## src/rtl/uart_pkg.sv

```systemverilog
// Shared 8N1 UART definitions: receiver state encoding, frame constants
// and the bit-timing helpers used by both the receiver and transmitter.
package uart_pkg;

    typedef enum logic [1:0] {
        IDLE  = 2'd0,
        START = 2'd1,
        DATA  = 2'd2,
        STOP  = 2'd3
    } rx_state_t;

    localparam int   DATA_BITS  = 8;
    localparam logic STOP_LEVEL = 1'b1;

    // Clocks per bit; integer division, caller must keep the result >= 4.
    function automatic int calc_cpb(input int clk_freq_hz, input int baud_rate);
        return clk_freq_hz / baud_rate;
    endfunction

    // Clocks from start edge to mid start bit.
    function automatic int calc_half(input int clk_freq_hz, input int baud_rate);
        return calc_cpb(clk_freq_hz, baud_rate) / 2;
    endfunction

endpackage

```

## src/rtl/uart_rx_if.sv

```systemverilog
// Holding-register handshake between the UART receiver and the IO page.
interface uart_rx_if;
    logic [7:0] o_data;
    logic       o_valid;
    logic       i_ready;

    modport master (output o_data, output o_valid, input i_ready);
    modport slave  (input o_data, input o_valid, output i_ready);
endinterface

```

## src/rtl/uart_sync2.sv

```systemverilog
// Two-flop synchronizer for the asynchronous RX pin; resets to line idle.
module uart_sync2 (
    input  logic clk,
    input  logic resetn,
    input  logic rx_async,
    output logic rx_sync
);

    logic [1:0] sync_reg;

    // Shift the raw pin through two flops; both preset to idle-high.
    always_ff @(posedge clk or negedge resetn) begin
        if (!resetn) begin
            sync_reg <= 2'b11;
        end else begin
            sync_reg <= {sync_reg[0], rx_async};
        end
    end

    assign rx_sync = sync_reg[1];

endmodule

```

## src/rtl/uart_rx.sv

```systemverilog
// 8N1 UART receiver: mid-bit sampling, one-byte holding register,
// sticky frame-error and overrun flags.
module uart_rx
    import uart_pkg::*;
#(
    parameter int CLK_FREQ_HZ = 10_000_000,
    parameter int BAUD_RATE   = 1_000_000
) (
    input  logic      clk,
    input  logic      resetn,
    input  logic      i_uart_rx,
    uart_rx_if.master bus,
    output logic      o_frame_err,
    output logic      o_overrun,
    input  logic      i_clr_err,
    output logic      o_busy
);

    localparam int CPB  = calc_cpb(CLK_FREQ_HZ, BAUD_RATE);
    localparam int HALF = calc_half(CLK_FREQ_HZ, BAUD_RATE);
    localparam int CW   = $clog2(CPB);

    localparam logic [CW-1:0] CNT_LAST = CW'(CPB - 1);
    localparam logic [CW-1:0] CNT_HALF = CW'(HALF - 1);
    localparam logic [2:0]    BIT_LAST = 3'(DATA_BITS - 1);

    logic            rx_s;
    rx_state_t       state_reg, state_next;
    logic [CW-1:0]   cnt_reg, cnt_next;
    logic [2:0]      bitidx_reg, bitidx_next;
    logic [7:0]      shift_reg, shift_next;
    logic            brk_reg, brk_next;
    logic [7:0]      data_reg, data_next;
    logic            valid_reg, valid_next;
    logic            ferr_reg, ferr_next;
    logic            ovr_reg, ovr_next;
    logic            deliver;
    logic            frame_set;
    logic            ovr_set;

    uart_sync2 u_sync (
        .clk      (clk),
        .resetn   (resetn),
        .rx_async (i_uart_rx),
        .rx_sync  (rx_s)
    );

    // Register all receiver state; reset abandons any frame in flight.
    always_ff @(posedge clk or negedge resetn) begin
        if (!resetn) begin
            state_reg  <= IDLE;
            cnt_reg    <= '0;
            bitidx_reg <= '0;
            shift_reg  <= '0;
            brk_reg    <= 1'b0;
            data_reg   <= '0;
            valid_reg  <= 1'b0;
            ferr_reg   <= 1'b0;
            ovr_reg    <= 1'b0;
        end else begin
            state_reg  <= state_next;
            cnt_reg    <= cnt_next;
            bitidx_reg <= bitidx_next;
            shift_reg  <= shift_next;
            brk_reg    <= brk_next;
            data_reg   <= data_next;
            valid_reg  <= valid_next;
            ferr_reg   <= ferr_next;
            ovr_reg    <= ovr_next;
        end
    end

    // Next-state, bit timing, holding register and sticky flag logic.
    always_comb begin
        state_next  = state_reg;
        cnt_next    = cnt_reg;
        bitidx_next = bitidx_reg;
        shift_next  = shift_reg;
        brk_next    = brk_reg;
        data_next   = data_reg;
        valid_next  = valid_reg;
        ferr_next   = ferr_reg;
        ovr_next    = ovr_reg;
        deliver     = 1'b0;
        frame_set   = 1'b0;
        ovr_set     = 1'b0;

        case (state_reg)
            IDLE: begin
                if (!rx_s) begin
                    state_next = START;
                    cnt_next   = '0;
                end
            end
            START: begin
                if (cnt_reg == CNT_HALF) begin
                    cnt_next = '0;
                    if (!rx_s) begin
                        state_next  = DATA;
                        bitidx_next = '0;
                    end else begin
                        // Line went back high before mid start bit: glitch.
                        state_next = IDLE;
                    end
                end else begin
                    cnt_next = cnt_reg + CW'(1);
                end
            end
            DATA: begin
                if (cnt_reg == CNT_LAST) begin
                    shift_next  = {rx_s, shift_reg[7:1]};
                    cnt_next    = '0;
                    bitidx_next = bitidx_reg + 3'd1;
                    if (bitidx_reg == BIT_LAST) begin
                        state_next = STOP;
                    end
                end else begin
                    cnt_next = cnt_reg + CW'(1);
                end
            end
            STOP: begin
                if (brk_reg) begin
                    // Waiting out a break; only a high line releases us.
                    if (rx_s) begin
                        state_next = IDLE;
                        brk_next   = 1'b0;
                        cnt_next   = '0;
                    end
                end else if (cnt_reg == CNT_LAST) begin
                    if (rx_s == STOP_LEVEL) begin
                        deliver    = 1'b1;
                        state_next = IDLE;
                        cnt_next   = '0;
                    end else begin
                        frame_set = 1'b1;
                        brk_next  = 1'b1;
                    end
                end else begin
                    cnt_next = cnt_reg + CW'(1);
                end
            end
            default: state_next = IDLE;
        endcase

        if (deliver) begin
            if (!valid_reg || bus.i_ready) begin
                data_next  = shift_reg;
                valid_next = 1'b1;
            end else begin
                ovr_set = 1'b1;
            end
        end else if (valid_reg && bus.i_ready) begin
            valid_next = 1'b0;
        end

        // Clear first so a coincident set event wins.
        if (i_clr_err) begin
            ferr_next = 1'b0;
            ovr_next  = 1'b0;
        end
        if (frame_set) ferr_next = 1'b1;
        if (ovr_set)   ovr_next  = 1'b1;
    end

    assign bus.o_data  = data_reg;
    assign bus.o_valid = valid_reg;
    assign o_frame_err = ferr_reg;
    assign o_overrun   = ovr_reg;
    assign o_busy      = (state_reg != IDLE);

endmodule

```

## src/flat_wrapper.sv

```systemverilog
// flat-port wrapper written by rule: the top's interface ports become plain ports
module uart_rx_flat import uart_pkg::*;
#(
    parameter int CLK_FREQ_HZ = 10_000_000,
    parameter int BAUD_RATE   = 1_000_000
)
  (clk, resetn, i_uart_rx, o_frame_err, o_overrun, i_clr_err, o_busy, bus_o_data, bus_o_valid, bus_i_ready);
  uart_rx_if bus_i ();
  input  logic clk;
  input  logic resetn;
  input  logic i_uart_rx;
  output logic o_frame_err;
  output logic o_overrun;
  input  logic i_clr_err;
  output logic o_busy;
  output wire logic [$bits(bus_i.o_data)-1:0] bus_o_data;
  output wire logic [$bits(bus_i.o_valid)-1:0] bus_o_valid;
  input wire logic [$bits(bus_i.i_ready)-1:0] bus_i_ready;
  assign bus_o_data = bus_i.o_data;
  assign bus_o_valid = bus_i.o_valid;
  assign bus_i.i_ready = bus_i_ready;
  uart_rx #(.CLK_FREQ_HZ(CLK_FREQ_HZ), .BAUD_RATE(BAUD_RATE)) u_core (.clk(clk), .resetn(resetn), .i_uart_rx(i_uart_rx), .bus(bus_i), .o_frame_err(o_frame_err), .o_overrun(o_overrun), .i_clr_err(i_clr_err), .o_busy(o_busy));
endmodule
```

## config.mk

```make
export PLATFORM = asap7
export DESIGN_NAME = uart_rx_flat
export DESIGN_NICKNAME = d
export VERILOG_FILES = /design/src/rtl/uart_pkg.sv /design/src/rtl/uart_rx_if.sv /design/src/rtl/uart_sync2.sv /design/src/rtl/uart_rx.sv /design/src/flat_wrapper.sv
export SDC_FILE = /design/constraint.sdc
export NUM_CORES = 1
export LEC_CHECK = 0
export BUFFER_PORTS_ARGS = -buffer_cell BUFx2_ASAP7_75t_R
export CORE_UTILIZATION = 55
export CORNER = BC
export CTS_BUF_LIST = BUFx4_ASAP7_75t_R BUFx8_ASAP7_75t_R
export DETAILED_ROUTE_END_ITERATION = 8
export GPL_TIMING_DRIVEN = 0
export HOLD_SLACK_MARGIN = 15.0
export PLACE_DENSITY = 0.87
export SETUP_SLACK_MARGIN = 50.0
export SYNTH_ARGS = -nofsm -noshare
export SYNTH_HDL_FRONTEND = slang
export SYNTH_HIERARCHICAL = 1
export SYNTH_MINIMUM_KEEP_SIZE = 0
export SYNTH_SLANG_ARGS = --single-unit
```

## constraint.sdc

```tcl
# times in ps, capacitances in fF
create_clock -name clk -period 185 [get_ports clk]
set_input_delay 18.5 -clock clk [delete_from_list [all_inputs] [get_ports clk]]
set_output_delay 18.5 -clock clk [all_outputs]
set_load 2 [all_outputs]
```

## asap7_excerpts/config.mk

```make
# Some lines of asap7/config.mk
# A value set with ?= is a default, which the design's own settings replace.
export DONT_USE_CELLS          = *x1p*_ASAP7* *xp*_ASAP7*
export DONT_USE_CELLS          += SDF* ICG*
export IO_PLACER_H             ?= M4
export IO_PLACER_V             ?= M5
export PLACE_DENSITY ?= 0.60
export MIN_ROUTING_LAYER       ?= M2
export MIN_CLK_ROUTING_LAYER   ?= M4
export MAX_ROUTING_LAYER       ?= M7
```

## asap7_excerpts/tech.lef

```lef
# Some lines of asap7/lef/asap7_tech_1x_201209.lef
LAYER M1
  TYPE ROUTING ;
  DIRECTION VERTICAL ;
  PITCH 0.036 ;
  WIDTH 0.018 ;
END M1
LAYER M2
  TYPE ROUTING ;
  DIRECTION HORIZONTAL ;
  WIDTH 0.018 ;
  PITCH 0.045 0.036 ;
END M2
LAYER M3
  TYPE ROUTING ;
  DIRECTION VERTICAL ;
  PITCH 0.036 ;
  WIDTH 0.018 ;
END M3
LAYER M4
  TYPE ROUTING ;
  DIRECTION HORIZONTAL ;
  PITCH 0.048 ;
  WIDTH 0.024 ;
END M4
LAYER M5
  TYPE ROUTING ;
  DIRECTION VERTICAL ;
  PITCH 0.048 ;
  WIDTH 0.024 ;
END M5
LAYER M6
  TYPE ROUTING ;
  DIRECTION HORIZONTAL ;
  PITCH 0.064 ;
  WIDTH 0.032 ;
END M6
LAYER M7
  TYPE ROUTING ;
  DIRECTION VERTICAL ;
  PITCH 0.064 ;
  WIDTH 0.032 ;
  TYPE ROUTING ;
  DIRECTION VERTICAL ;
END M7
# Some lines of asap7/lef/asap7sc7p5t_28_R_1x_220121a.lef
SITE asap7sc7p5t
  CLASS CORE ;
  SIZE 0.054 BY 0.270 ;
END asap7sc7p5t
```

## asap7_excerpts/setRC.tcl

```tcl
# Some lines of asap7/setRC.tcl
# Resistance in kohm and capacitance in fF, per um of wire. Final timing uses extracted values instead.
set_layer_rc -layer M2 -resistance 4.62311E-02 -capacitance 1.84542E-01
set_layer_rc -layer M3 -resistance 3.63251E-02 -capacitance 1.53955E-01
set_layer_rc -layer M4 -resistance 2.03083E-02 -capacitance 1.89434E-01
set_layer_rc -layer M5 -resistance 1.93005E-02 -capacitance 1.71593E-01
set_layer_rc -layer M6 -resistance 1.18619E-02 -capacitance 1.76146E-01
set_layer_rc -layer M7 -resistance 1.25311E-02 -capacitance 1.47030E-01
set_wire_rc -signal -resistance 3.23151E-02 -capacitance 1.73323E-01
set_wire_rc -clock -resistance 5.13971E-02 -capacitance 1.44549E-01
```

## asap7_excerpts/cells.lib

```liberty
/* Excerpt of the cell library that the flow read, with its values unchanged. Cells: for some kinds
   of gate, the type with the most total area after synthesis (run 1). Some cells of the worst setup
   path after synthesis (run 1) are included. Delay tables are given for some arcs of that path, cut
   to the rows and columns near its slews and loads. Further tables are examples, with their first
   few index points only. Units and nominal conditions, the same in each file, are given once.
   Everything else is left out. */
/* asap7/lib/NLDM/asap7sc7p5t_INVBUF_RVT_FF_nldm_220122.lib.gz */
library (asap7sc7p5t_INVBUF_RVT_FF_nldm_211120) {
  delay_model : table_lookup;
  capacitive_load_unit (1,ff);
  leakage_power_unit : "1pW";
  time_unit : "1ps";
  voltage_unit : "1V";
  nom_temperature : 0;
  nom_voltage : 0.77;
  operating_conditions (PVT_0P77V_0C) {
    process : 1;
    temperature : 0;
    voltage : 0.77;
  }
  lu_table_template (delay_template_7x7_x1) {
    variable_1 : input_net_transition;
    variable_2 : total_output_net_capacitance;
  }
  cell (BUFx6f_ASAP7_75t_R) {
    area : 0.1458;
    pin (Y) {
      direction : output;
      function : "A";
      max_capacitance : 184.32;
      timing () {
        related_pin : "A";
        timing_sense : positive_unate;
        timing_type : combinational;
        cell_rise (delay_template_7x7_x1) {
          index_1 ("5, 10, 20, 40, 80");
          index_2 ("5.76, 11.52");
          values ( \
            "12.8783, 15.8158", \
            "14.4453, 17.3573", \
            "17.0001, 19.9247", \
            "20.5212, 23.5191", \
            "25.1298, 28.2278" \
          );
        }
      }
    }
    pin (A) {
      direction : input;
      capacitance : 1.33316;
    }
  }
  cell (INVx3_ASAP7_75t_R) {
    area : 0.0729;
    pin (Y) {
      direction : output;
      function : "!A";
      max_capacitance : 92.16;
      timing () {
        related_pin : "A";
        timing_sense : negative_unate;
        timing_type : combinational;
        cell_rise (delay_template_7x7_x1) {
          index_1 ("40, 80");
          index_2 ("1.44, 2.88");
          values ( \
            "9.57215, 12.661", \
            "12.9264, 17.0005" \
          );
        }
      }
    }
    pin (A) {
      direction : input;
      capacitance : 1.95945;
    }
  }
}
/* asap7/lib/NLDM/asap7sc7p5t_OA_RVT_FF_nldm_211120.lib.gz */
library (asap7sc7p5t_OA_RVT_FF_nldm_211120) {
  lu_table_template (delay_template_7x7_x1) {
    variable_1 : input_net_transition;
    variable_2 : total_output_net_capacitance;
  }
  power_lut_template (power_template_7x7_x1) {
    variable_1 : input_transition_time;
    variable_2 : total_output_net_capacitance;
  }
  cell (OA21x2_ASAP7_75t_R) {
    area : 0.10206;
    leakage_power () {
      value : 118.393;
    }
    pin (Y) {
      direction : output;
      function : "(A1 * B) + (A2 * B)";
      max_capacitance : 92.16;
      timing () {
        related_pin : "A2";
        timing_sense : positive_unate;
        timing_type : combinational;
        cell_rise (delay_template_7x7_x1) {
          index_1 ("5, 10, 20");
          index_2 ("1.44, 2.88");
          values ( \
            "15.2143, 17.7537", \
            "16.5926, 19.1316", \
            "19.3188, 21.8512" \
          );
        }
      }
      internal_power () {
        related_pin : "B";
        when : "(!A1 * A2)";
        rise_power (power_template_7x7_x1) {
          index_1 ("5, 10");
          index_2 ("1.44, 2.88");
          values ( \
            "0.2211, 0.231332", \
            "0.215092, 0.224645" \
          );
        }
      }
    }
    pin (A1) {
      direction : input;
      capacitance : 0.618357;
    }
    pin (A2) {
      direction : input;
      capacitance : 0.64849;
    }
    pin (B) {
      direction : input;
      capacitance : 0.636321;
    }
  }
}
/* asap7/lib/NLDM/asap7sc7p5t_SIMPLE_RVT_FF_nldm_211120.lib.gz */
library (asap7sc7p5t_SIMPLE_RVT_FF_nldm_250407) {
  lu_table_template (delay_template_7x7) {
    variable_1 : input_net_transition;
    variable_2 : total_output_net_capacitance;
  }
  cell (AND4x1_ASAP7_75t_R) {
    area : 0.10206;
    pin (Y) {
      direction : output;
      function : "(A * B * C * D)";
      max_capacitance : 46.08;
      timing () {
        related_pin : "C";
        timing_sense : positive_unate;
        timing_type : combinational;
        cell_rise (delay_template_7x7) {
          index_1 ("5, 10, 20, 40");
          index_2 ("0.72, 1.44");
          values ( \
            "21.228, 24.1138", \
            "21.9798, 24.868", \
            "23.4164, 26.2972", \
            "25.615, 28.5882" \
          );
        }
      }
    }
    pin (A) {
      direction : input;
      capacitance : 0.65759;
    }
    pin (B) {
      direction : input;
      capacitance : 0.613859;
    }
    pin (C) {
      direction : input;
      capacitance : 0.612111;
    }
    pin (D) {
      direction : input;
      capacitance : 0.630056;
    }
  }
  cell (AND5x2_ASAP7_75t_R) {
    area : 0.2916;
    pin (Y) {
      direction : output;
      function : "(A * B * C * D * E)";
      max_capacitance : 368.64;
      timing () {
        related_pin : "C";
        timing_sense : positive_unate;
        timing_type : combinational;
        cell_rise (delay_template_7x7) {
          index_1 ("5, 10");
          index_2 ("5.76, 11.52, 23.04");
          values ( \
            "34.4806, 43.5791, 59.7537", \
            "35.4677, 44.536, 60.7113" \
          );
        }
      }
    }
    pin (A) {
      direction : input;
      capacitance : 1.08663;
    }
    pin (B) {
      direction : input;
      capacitance : 1.0386;
    }
    pin (C) {
      direction : input;
      capacitance : 1.07039;
    }
    pin (D) {
      direction : input;
      capacitance : 1.03709;
    }
    pin (E) {
      direction : input;
      capacitance : 1.02537;
    }
  }
  cell (NAND2x1_ASAP7_75t_R) {
    area : 0.08748;
    cell_leakage_power : 73.0228;
    leakage_power () {
      value : 73.0228;
    }
    pin (Y) {
      direction : output;
      function : "(!A) + (!B)";
      max_capacitance : 46.08;
    }
    pin (A) {
      direction : input;
      capacitance : 1.07898;
    }
    pin (B) {
      direction : input;
      capacitance : 1.08055;
    }
  }
}
/* asap7/lib/NLDM/asap7sc7p5t_SEQ_RVT_FF_nldm_220123.lib */
library (asap7sc7p5t_SEQ_RVT_FF_nldm_220123) {
  lu_table_template (delay_template_7x7) {
    variable_1 : input_net_transition;
    variable_2 : total_output_net_capacitance;
  }
  power_lut_template (passive_power_template_7x1) {
    variable_1 : input_transition_time;
  }
  cell (DFFASRHQNx1_ASAP7_75t_R) {
    area : 0.37908;
    leakage_power () {
      value : 190.671;
    }
    pin (QN) {
      direction : output;
      function : "IQN";
      max_capacitance : 46.08;
      timing () {
        related_pin : "CLK";
        timing_sense : non_unate;
        timing_type : rising_edge;
        cell_fall (delay_template_7x7) {
          index_1 ("5, 10");
          index_2 ("5.76, 11.52");
          values ( \
            "56.3899, 71.9257", \
            "57.9249, 73.4601" \
          );
        }
      }
    }
    pin (CLK) {
      direction : input;
      capacitance : 0.503152;
      internal_power () {
        when : "(!D * !RESETN * !SETN * !QN)";
        rise_power (passive_power_template_7x1) {
          index_1 ("5, 10");
          values ( \
            "0.3345, 0.32966" \
          );
        }
      }
    }
    pin (D) {
      direction : input;
      capacitance : 0.623429;
    }
    pin (RESETN) {
      direction : input;
      capacitance : 0.802909;
    }
    pin (SETN) {
      direction : input;
      capacitance : 1.16446;
    }
    ff (IQN,IQNN) {
      clear : "!SETN";
      clocked_on : "CLK";
      next_state : "!D";
      preset : "!RESETN";
    }
  }
}
```

The excerpt's cells in the synthesized netlist (run 1)
Cells by type
  DFFASRHQNx1: number 31, area 11.751 um2
  OA21x2: number 14, area 1.429 um2
  NAND2x1: number 14, area 1.225 um2
  BUFx6f: number 5, area 0.729 um2
  AND5x2: number 1, area 0.292 um2
  INVx3: number 3, area 0.219 um2
  AND4x1: number 1, area 0.102 um2
  types not in the excerpt (23): number 81, area 7.159 um2
  all cells: number 150, area 22.905 um2

Worst setup path after synthesis (run 1), arc by arc
OpenSTA, ideal clock, no wires.
Start of the path
  path kind: register to register
  clock arrival at the launching flip-flop: 0.0 ps
Arc by arc
  DFFASRHQNx1: timing arc CLK -> QN, edges rise -> fall, input transition 0.0 ps, load 5.97 fF, cell delay 55.4 ps, arrival at the output 55.4 ps
  INVx3: timing arc A -> Y, edges fall -> rise, input transition 41.4 ps, load 1.88 fF, cell delay 10.6 ps, arrival at the output 66.1 ps
  AND4x1: timing arc C -> Y, edges rise -> rise, input transition 12.8 ps, load 1.33 fF, cell delay 24.8 ps, arrival at the output 90.9 ps
  BUFx6f: timing arc A -> Y, edges rise -> rise, input transition 14.4 ps, load 5.97 fF, cell delay 15.7 ps, arrival at the output 106.6 ps
  AND5x2: timing arc C -> Y, edges rise -> rise, input transition 9.5 ps, load 7.81 fF, cell delay 38.6 ps, arrival at the output 145.2 ps
  BUFx6f: timing arc A -> Y, edges rise -> rise, input transition 31.0 ps, load 7.35 fF, cell delay 19.8 ps, arrival at the output 164.9 ps
  OA21x2: timing arc A2 -> Y, edges rise -> rise, input transition 11.4 ps, load 0.62 fF, cell delay 15.5 ps, arrival at the output 180.5 ps
End of the path
  arrival time: 180.5 ps
  required time: 170.3 ps
  slack: -10.1 ps

==> results.toml, run 1 <==
[critical_path]
cp.required_ps = 214
slowest_stage = "DFFASRHQNx1"
critical-path-max-stage-delay_ps = 51
timing.rr.end = "u_core/cnt_reg[0]$_DFFE_PN0P_"
path_cells = "INVx3 -> AND4x1 -> BUFx6f -> BUFx6f -> NAND2x1 -> OR3x1 -> NAND2x1"
reg2regPathDepth = 7
arrival_ps = 203
rrSetupSlack_ps = 11
critPathCaptureType = "register"
crit_type = "reg2reg"
critPathMaxFanout = 6
r2r_start = "u_core/cnt_reg[0]$_DFFE_PN0P_"
startpoint_type = "register"

[final_layout]
stdcell_area_um2 = 31.3
layout-drive-gt1-share = 0.445
syn_to_final_growth_pct = 36.7
finalNetCount = 242
final_core_util = 0.784
layout.cells.non_filler = 284
nFillCells = 159
antenna_cells = 0
most-common-layout-cells = "DFFASRHQNx1, TIEHIx1, BUFx2"

[power_and_ir_drop]
power_density_mw_per_mm2 = 31600
p_sw_frac = 0.384
power_frac_seq = 0.311
clkPwrFrac = 0.187
p_total_mw = 0.990
p_leak_nw = 17.2
p_sw_mw = 0.381
peakVddDrop_mv = 12.0
internal-power_mw = 0.609
p_comb_frac = 0.503

[grt]
grt_usage = 0.0849
overflow = 0
grt_pass1_vias = 1600
grt_start_max_net_pins = 30
grt_pass1_wl_um = 731

[hold_path]
hp-class = "in2reg"
holdPathStages = 5
min_from = "i_clr_err"
min_to = "u_core/o_frame_err$_DFFE_PN0P_"

[logic_synthesis]
synth_cells = 150
synth_area_um2 = 22.9
synthFlopType = "DFFASRHQNx1"
ys_warn_count = 34
synth.yosys.seq_area_share = 0.513
synth_top_area_frac = 0.513
ys_ff_latch = 31
ys_async_sr_fraction = 1.00
yosys-top-cells-area = "DFFASRHQNx1, OA21x2, NAND2x1, AOI21x1, INVx1"
yosysTopAreaCell = "DFFASRHQNx1"
ys_types = 30
syn_area_per_cell_um2 = 0.153

[floorplan]
start_util = 0.574
die_h_um = 8.45
die_width_um = 8.45
die_area_um2 = 71.5
core_area_um2 = 39.9
pin_count = 17
rows = 23

[place]
place.gp.congestion = 0.513
io_buffers = 16
placedCellCount = 241
place_hpwl_um = 254
post-place-ws_ps = -16.1
dpl_cell_area_um2 = 26.9

[routing]
first_pass_iters = 2
drc_errors = 0
wl_um = 466
routedWlPerCell_um = 1.64
vias = 1691
drt_iter0_drc = 13
routed_via_density = 5.95
antenna_left = 0

[timing]
fmaxAchievable_mhz = 5730
finalCritPeriodShare = 0.943
tightestPinTransition_ps = 100
relSlewSlack = 0.688
timing.setup.tns_ps = 0
finalHoldViolCount = 0
post-route-min-period_ps = 174
drv_slew = 0
timing.hold.ws_ps = 19.1
finClkSkew_ps = 2.32
layout_setup_ws_ps = 10.5
grt_setup_unrepaired = "true"
setup_viol = 0

[cts]
clk_latency_ps = 41
cts_buffer_depth = 2
cts_tree = "built"
numCtsBuffers = 5
cts.sinks = 31
cts.reportedPaths.clkPinSlew_ps = 15
htree_num_levels = 2
cts_root_buffer = "BUFx4"

[run]
maxCapViolations = 0

[status]
status = "completed"
## Yosys cell counts (2+ instances only)
| cell | number |
|---|---|
| AND2x2 | 7 |
| AND3x1 | 4 |
| AND4x2 | 2 |
| AO21x1 | 7 |
| AOI21x1 | 9 |
| BUFx3 | 2 |
| BUFx6f | 5 |
| DFFASRHQNx1 | 31 |
| INVx1 | 21 |
| INVx3 | 3 |
| NAND2x1 | 14 |
| NOR2x1 | 5 |
| OA21x2 | 14 |
| OAI21x1 | 5 |
| OAI22x1 | 2 |
| OR3x1 | 3 |
| OR4x1 | 2 |
| TIEHIx1 | 2 |
## worst max-delay path: cells and delay by family (launching register included)
| family | cells | cell delay, ps |
|---|---|---|
| AND/OR/NAND/NOR | 4 | 71 |
| buffers and inverters | 3 | 38 |
| flip-flops | 1 | 51 |
## power by group through the flow
stage               logic [mW]  registers [mW]  clock network, mW
CTS                      0.472           0.304              0.185
floorplan                0.317           0.311                  0
global route             0.511           0.309              0.192
finish                   0.497           0.307              0.185
detailed placement       0.358           0.317                  0
global placement         0.351           0.315                  0
## how the worst max path moves through the flow
stage / cells past startpoint / slack, ps / to / startpoint
finish: 7 / 11 / u_core/cnt_reg[0]$_DFFE_PN0P_ / u_core/cnt_reg[0]$_DFFE_PN0P_
CTS: 6 / 12 / u_core/bus.o_data[6]$_DFFE_PN0P_ / u_core/cnt_reg[1]$_DFFE_PN0P_
global route: 6 / 8 / u_core/cnt_reg[0]$_DFFE_PN0P_ / u_core/cnt_reg[2]$_DFFE_PN0P_
floorplan: 6 / -7 / u_core/bus.o_data[0]$_DFFE_PN0P_ / u_core/cnt_reg[0]$_DFFE_PN0P_
global placement: 6 / -14 / u_core/bus.o_data[6]$_DFFE_PN0P_ / u_core/cnt_reg[0]$_DFFE_PN0P_
detailed placement: 6 / -16 / u_core/bus.o_data[6]$_DFFE_PN0P_ / u_core/cnt_reg[0]$_DFFE_PN0P_
## timing repair
| action | 4_1_cts | 5_1_grt |
|---|---|---|
| hold endpoints to repair | 35 | 0 |
| gates cloned | 1 | 0 |
| pin swaps | 10 | 5 |
| setup endpoints to repair | 30 | 30 |
| gates resized for setup | 13 | 7 |
| hold buffers | 15 | 0 |
| setup buffers | 19 | 0 |
## per-layer routing
metal  global-route usage  vias to the layer above  routed length, µm  part of all wire
M6                      0                        0                  0                 0
M3                  0.186                       95                260              0.56
M1                      -                      629                  -                 -
M7                      0                        -                  0                 0
M2                  0.169                      953                154              0.33
M5                 0.0365                        0                 13             0.028
M4                 0.0228                       14                 38             0.082
## cell type report
class                      count  area [µm²]  share of cell area
tap                           46        1.34              0.0429
sequential                    31        11.8               0.375
buffer                         7       0.962              0.0307
clock buffer                   6       0.685              0.0219
multi-input combinational     86        9.35               0.299
inverter                      24        1.21              0.0387
tie                           31        1.36              0.0433
clock inverter                 2       0.131             0.00419
timing repair buffer          51        4.52               0.144
## kinds of logic (layout without fill, tap and decap cells)
logic type,after synthesis,count (layout),synth area share
compound gates,41,41,0.197
xor+xnor,1,1,0.00700
buf+inv,31,90,0.0891
flops,31,31,0.513
other cells,2,31,0.00382
simple gates,44,44,0.190
(Power assumes the default switching activity.)
==> inputs of run 2 (changes only) <==
--- a/config.mk
+++ b/config.mk
@@ -8,7 +8,7 @@
 export BUFFER_PORTS_ARGS = -buffer_cell BUFx2_ASAP7_75t_R
 export CORE_UTILIZATION = 55
 export CORNER = BC
-export CTS_BUF_LIST = BUFx4_ASAP7_75t_R BUFx8_ASAP7_75t_R
+export CTS_BUF_LIST = BUFx2_ASAP7_75t_R
 export DETAILED_ROUTE_END_ITERATION = 8
 export GPL_TIMING_DRIVEN = 0
 export HOLD_SLACK_MARGIN = 15.0
==> run 2 against run 1 <==
Hold slack gained 0.74 ps. Design area up 1.3%. Final cell count increased by 1.8%. Sequential power is essentially flat. Fmax up 0.41%. Sequential share of layout area shrank 0.48 points. Utilization rose by 1.0 points. Combinational power up 6.6%. Non-clock buffer count rose by 5. Global-route usage fell by 0.24 points. Count of clock-buffer cells in the layout fell by 1. Sequential cell count did not move. Critical endpoint is now u_core/bus.o_data[5]$_DFFE_PN0P_. Highest routed layer unchanged.
==> results.toml, run 2 (same netlist as run 1, synthesis figures left out) <==
[status]
status = "completed"

[floorplan]
pin_count = 17
die_area_um2 = 71.5
core_area_um2 = 39.9
die_width_um = 8.45
rows = 23
start_util = 0.574
die_h_um = 8.45

[cts]
cts_root_buffer = "BUFx2"
clk_latency_ps = 39
numCtsBuffers = 5
cts.sinks = 31
cts_buffer_depth = 2
cts_tree = "built"
htree_num_levels = 2
cts.reportedPaths.clkPinSlew_ps = 21

[final_layout]
finalNetCount = 247
nFillCells = 156
layout.cells.non_filler = 289
multi_input_area_um2 = 9.52
layout-drive-gt1-share = 0.469
antenna_cells = 0
most-common-layout-cells = "BUFx2, DFFASRHQNx1, TIEHIx1"
final_common_cell = "BUFx2"
seq_area_um2 = 11.8
syn_to_final_growth_pct = 38.4

[critical_path]
critPathMaxFanout = 6
crit_type = "reg2reg"
r2r_start = "u_core/cnt_reg[0]$_DFFE_PN0P_"
cp.required_ps = 211
timing.rr.end = "u_core/bus.o_data[5]$_DFFE_PN0P_"
arrival_ps = 200
startpoint_type = "register"
reg2regPathDepth = 6
critPathCaptureType = "register"
rrSetupSlack_ps = 11

[routing]
drt_iter0_drc = 10
drc_errors = 0
wl_um = 455
vias = 1703
routed_via_density = 5.89
antenna_left = 0
routedWlPerCell_um = 1.57
first_pass_iters = 2

[grt]
grt_usage = 0.0825
grt_pass1_wl_um = 715
grt_pass1_vias = 1594
overflow = 0
grt_start_max_net_pins = 30

[timing]
finalCritPeriodShare = 0.939
layout_setup_ws_ps = 11.2
drv_slew = 0
grt_setup_unrepaired = "true"
setup_viol = 0
finalHoldViolCount = 0
tightestPinTransition_ps = 97.2
relSlewSlack = 0.696
finClkSkew_ps = 3.73
post-route-min-period_ps = 174
fmaxAchievable_mhz = 5750

[hold_path]
hp-class = "in2reg"
min_from = "i_clr_err"
holdPathStages = 5
min_to = "u_core/o_frame_err$_DFFE_PN0P_"

[run]
maxCapViolations = 0

[place]
place.gp.congestion = 0.513
io_buffers = 16
place_hpwl_um = 254
post-place-ws_ps = -16.1
placedCellCount = 241

[power_and_ir_drop]
power_density_mw_per_mm2 = 30600
peakVddDrop_mv = 14.1
p_leak_nw = 17.7
==> run 2: cell count changes in the layout (fill, tap and decap cells not counted), moves of 3 or more <==
| cell | change |
|---|---|
| BUFx4 | -5 |
| NAND2x2 | +3 |
| NAND2x1 | -3 |
| BUFx2 | +5 |
| BUFx3 | +4 |
==> run 2: what timing repair did <==
item | in CTS | in global routing
setup endpoints to repair | 30 | 30
setup buffers | 20 | 4
endpoints found under the hold margin | 35 | 0
gates resized for setup | 18 | 11
pin swaps | 9 | 9
hold buffers | 15 | 0
gates cloned | 1 | 0
==> run 2: worst max path at each step <==
stage                                       start                               end  slack, ps  cells past startpoint
floorplan           u_core/cnt_reg[0]$_DFFE_PN0P_  u_core/bus.o_data[0]$_DFFE_PN0P_         -7                      6
detailed placement  u_core/cnt_reg[0]$_DFFE_PN0P_  u_core/bus.o_data[6]$_DFFE_PN0P_        -16                      6
global placement    u_core/cnt_reg[0]$_DFFE_PN0P_  u_core/bus.o_data[6]$_DFFE_PN0P_        -14                      6
finish              u_core/cnt_reg[0]$_DFFE_PN0P_  u_core/bus.o_data[5]$_DFFE_PN0P_         11                      6
global route        u_core/cnt_reg[0]$_DFFE_PN0P_  u_core/bus.o_data[1]$_DFFE_PN0P_          8                      6
CTS                 u_core/cnt_reg[1]$_DFFE_PN0P_  u_core/bus.o_data[6]$_DFFE_PN0P_         14                      6
==> run 2: routing by layer <==
metal  wire [µm]  part of all wire  vias to the layer above  track usage
M3           237              0.52                      108        0.170
M7             0                 0                        -            0
M6             0                 0                        0            0
M4            48              0.11                       14       0.0348
M5            11             0.024                        0       0.0290
M2           158              0.35                      942        0.171
M1             -                 -                      639            -
==> run 2: layout make-up <==
| class | instances | share of cell area |
|---|---|---|
| buffer | 7 | 0.0322 |
| tie | 31 | 0.0428 |
| tap | 46 | 0.0423 |
| inverter | 24 | 0.0382 |
| sequential | 31 | 0.371 |
| clock buffer | 5 | 0.0115 |
| clock inverter | 3 | 0.00598 |
| timing repair buffer | 56 | 0.156 |
| multi-input combinational | 86 | 0.300 |
==> run 2: through the flow <==
step | util | TNS, ps | cell area (µm²) | total power [mW] | hold slack [ps]
2_1_floorplan | - | -52.4 | 24.4 | 0.628 | -7.29
3_3_place_gp | 0.673 | -109 | 26.9 | 0.666 | 19.6
3_5_place_dp | 0.673 | -127 | 26.9 | 0.675 | 19.8
4_1_cts | 0.776 | 0 | 31.0 | 0.919 | 18.6
5_1_grt | 0.795 | 0 | 31.7 | 0.998 | 18.5
6_report | 0.795 | 0 | 31.7 | 0.971 | 19.9
==> run 2: critical path: stages (launching register included) <==
cell         delay [ps]
DFFASRHQNx1          53
INVx3                 9
AND4x1               23
BUFx6f               16
AND5x2               28
BUFx6f               16
OA21x2               15
==> run 2: report_power, final <==
group	switching [mW]	internal, mW	leakage, nW
sequential	0.0514	0.255	3.18
combinational	0.246	0.283	14.2
clock	0.0927	0.0428	0.332
total	0.391	0.581	17.7
==> inputs of run 3 (changes only) <==
--- a/config.mk
+++ b/config.mk
@@ -12,7 +12,7 @@
 export DETAILED_ROUTE_END_ITERATION = 8
 export GPL_TIMING_DRIVEN = 0
 export HOLD_SLACK_MARGIN = 15.0
-export PLACE_DENSITY = 0.87
+export PLACE_DENSITY = 0.85
 export SETUP_SLACK_MARGIN = 50.0
 export SYNTH_ARGS = -nofsm -noshare
 export SYNTH_HDL_FRONTEND = slang
==> constraint.sdc (replaced) <==
# times in ps, capacitances in fF
create_clock -name clk -period 180 [get_ports clk]
set_input_delay 9 -clock clk [delete_from_list [all_inputs] [get_ports clk]]
set_output_delay 9 -clock clk [all_outputs]
set_load 2 [all_outputs]
==> run 3 against run 2 <==
The run now ends with setup timing unresolved. Sequential cell count is the same. Count of clock-buffer cells in the layout grew 2. Combinational power shrank 3%.
==> results.toml, run 3 (same netlist as run 1, synthesis figures left out) <==
[hold_path]
min_from = "bus_i_ready"
min_to = "u_core/bus.o_valid$_DFFE_PN0P_"
holdPathStages = 5
hp-class = "in2reg"

[final_layout]
most-common-layout-cells = "BUFx2, DFFASRHQNx1, TIEHIx1"
finalNetCount = 244
syn_to_final_growth_pct = 36.9
final_core_util = 0.786
antenna_cells = 0
stdcell_area_um2 = 31.3
layout-drive-gt1-share = 0.450
final_common_cell = "BUFx2"
layout.cells.non_filler = 286

[routing]
top_layer_used = "M5"
drt_iter0_drc = 34
drc_errors = 0
routedWlPerCell_um = 1.49
route.m3.wl_um = 229
wl_um = 426
vias = 1666
antenna_left = 0
routed_via_density = 5.83
first_pass_iters = 3
wl_m4_um = 37
routedLengthm2_um = 144

[power_and_ir_drop]
p_total_mw = 0.969
power_density_mw_per_mm2 = 30900
peakVddDrop_mv = 11.2
p_leak_nw = 17.2

[critical_path]
r2r_start = "u_core/cnt_reg[0]$_DFFE_PN0P_"
rrSetupSlack_ps = -2
arrival_ps = 205
critPathMaxFanout = 7
startpoint_type = "register"
reg2regPathDepth = 6
timing.rr.end = "u_core/bus.o_data[6]$_DFFE_PN0P_"
critPathCaptureType = "register"
crit_type = "reg2reg"
cp.required_ps = 204

[timing]
finClkSkew_ps = 2.85
finalCritPeriodShare = 1.01
setup_viol = 6
relSlewSlack = 0.679
post-route-min-period_ps = 182
timing.hold.ws_ps = 16.7
layout_setup_ws_ps = -1.62
grt_setup_unrepaired = "true"
tightestPinTransition_ps = 103
timing.setup.tns_ps = -3.79
fmaxAchievable_mhz = 5510
finalHoldViolCount = 0
drv_slew = 0

[status]
violations = "setup timing"
status = "finished, violations left"

[run]
maxCapViolations = 0

[place]
post-place-ws_ps = -21.0
place_hpwl_um = 245
placedCellCount = 241
place.gp.congestion = 0.490
io_buffers = 16
dpl_cell_area_um2 = 26.9

[floorplan]
die_width_um = 8.45
die_h_um = 8.45
rows = 23
die_area_um2 = 71.5
pin_count = 17
start_util = 0.574
core_area_um2 = 39.9

[grt]
overflow = 0
grt_usage = 0.0805
grt_pass1_vias = 1546
grt_start_max_net_pins = 32
grt_pass1_wl_um = 704

[cts]
clk_latency_ps = 37
cts_root_buffer = "BUFx2"
cts_tree = "built"
htree_num_levels = 2
numCtsBuffers = 5
cts.sinks = 31
cts_buffer_depth = 2
cts.reportedPaths.clkPinSlew_ps = 21
[run 3: final cells by class]
cell class / instances / area [µm²]
inverters: 24 / 1.18
well taps: 46 / 1.34
clock inverters: 1 / 0.0583
plain buffers: 7 / 0.991
flip-flops and latches: 31 / 11.8
clock buffers: 7 / 0.510
repair buffers: 52 / 4.61
tie cells: 31 / 1.36
multi-input cells: 87 / 9.55
fillers: 172 / 8.56
[run 3: repair_timing]
action,in CTS,in global routing
endpoints found under the hold margin,35,1
pin swaps,11,13
resized for setup,12,7
setup buffers,16,4
setup endpoints to repair,30,30
gates cloned,2,0
hold buffers,14,1
[run 3: per-layer routing]
metal  up-vias  global-route usage
M1         636                   -
M2         933               0.164
M3          81               0.170
M4          16              0.0282
M5           0              0.0328
M6           0                   0
M7           -                   0
[run 3: how the worst max path moves through the flow]
stage | startpoint | to | slack, ps | cells past startpoint
after floorplan | u_core/cnt_reg[0]$_DFFE_PN0P_ | u_core/bus.o_data[0]$_DFFE_PN0P_ | -12 | 6
after global placement | u_core/cnt_reg[0]$_DFFE_PN0P_ | u_core/bus.o_data[6]$_DFFE_PN0P_ | -19 | 6
after detailed placement | u_core/cnt_reg[0]$_DFFE_PN0P_ | u_core/bus.o_data[6]$_DFFE_PN0P_ | -21 | 6
after global routing | u_core/cnt_reg[0]$_DFFE_PN0P_ | u_core/bus.o_data[1]$_DFFE_PN0P_ | -3 | 6
final | u_core/cnt_reg[0]$_DFFE_PN0P_ | u_core/bus.o_data[6]$_DFFE_PN0P_ | -2 | 6
after CTS | u_core/cnt_reg[1]$_DFFE_PN0P_ | u_core/bus.o_data[6]$_DFFE_PN0P_ | 4 | 6
[run 3: power breakdown]
group | switching, mW | leakage, nW | total, mW | internal, mW
clock | 0.0867 | 0.337 | 0.140 | 0.0532
sequential | 0.0510 | 3.18 | 0.313 | 0.262
combinational | 0.249 | 13.7 | 0.516 | 0.267
total | 0.386 | 17.2 | 0.969 | 0.583
[run 3: worst max-delay path, cell delays in order (launching register included)]
cell         delay [ps]
DFFASRHQNx1          54
INVx3                11
AND4x1               24
BUFx6f               16
AND5x2               28
BUFx6f               16
OA21x2               15
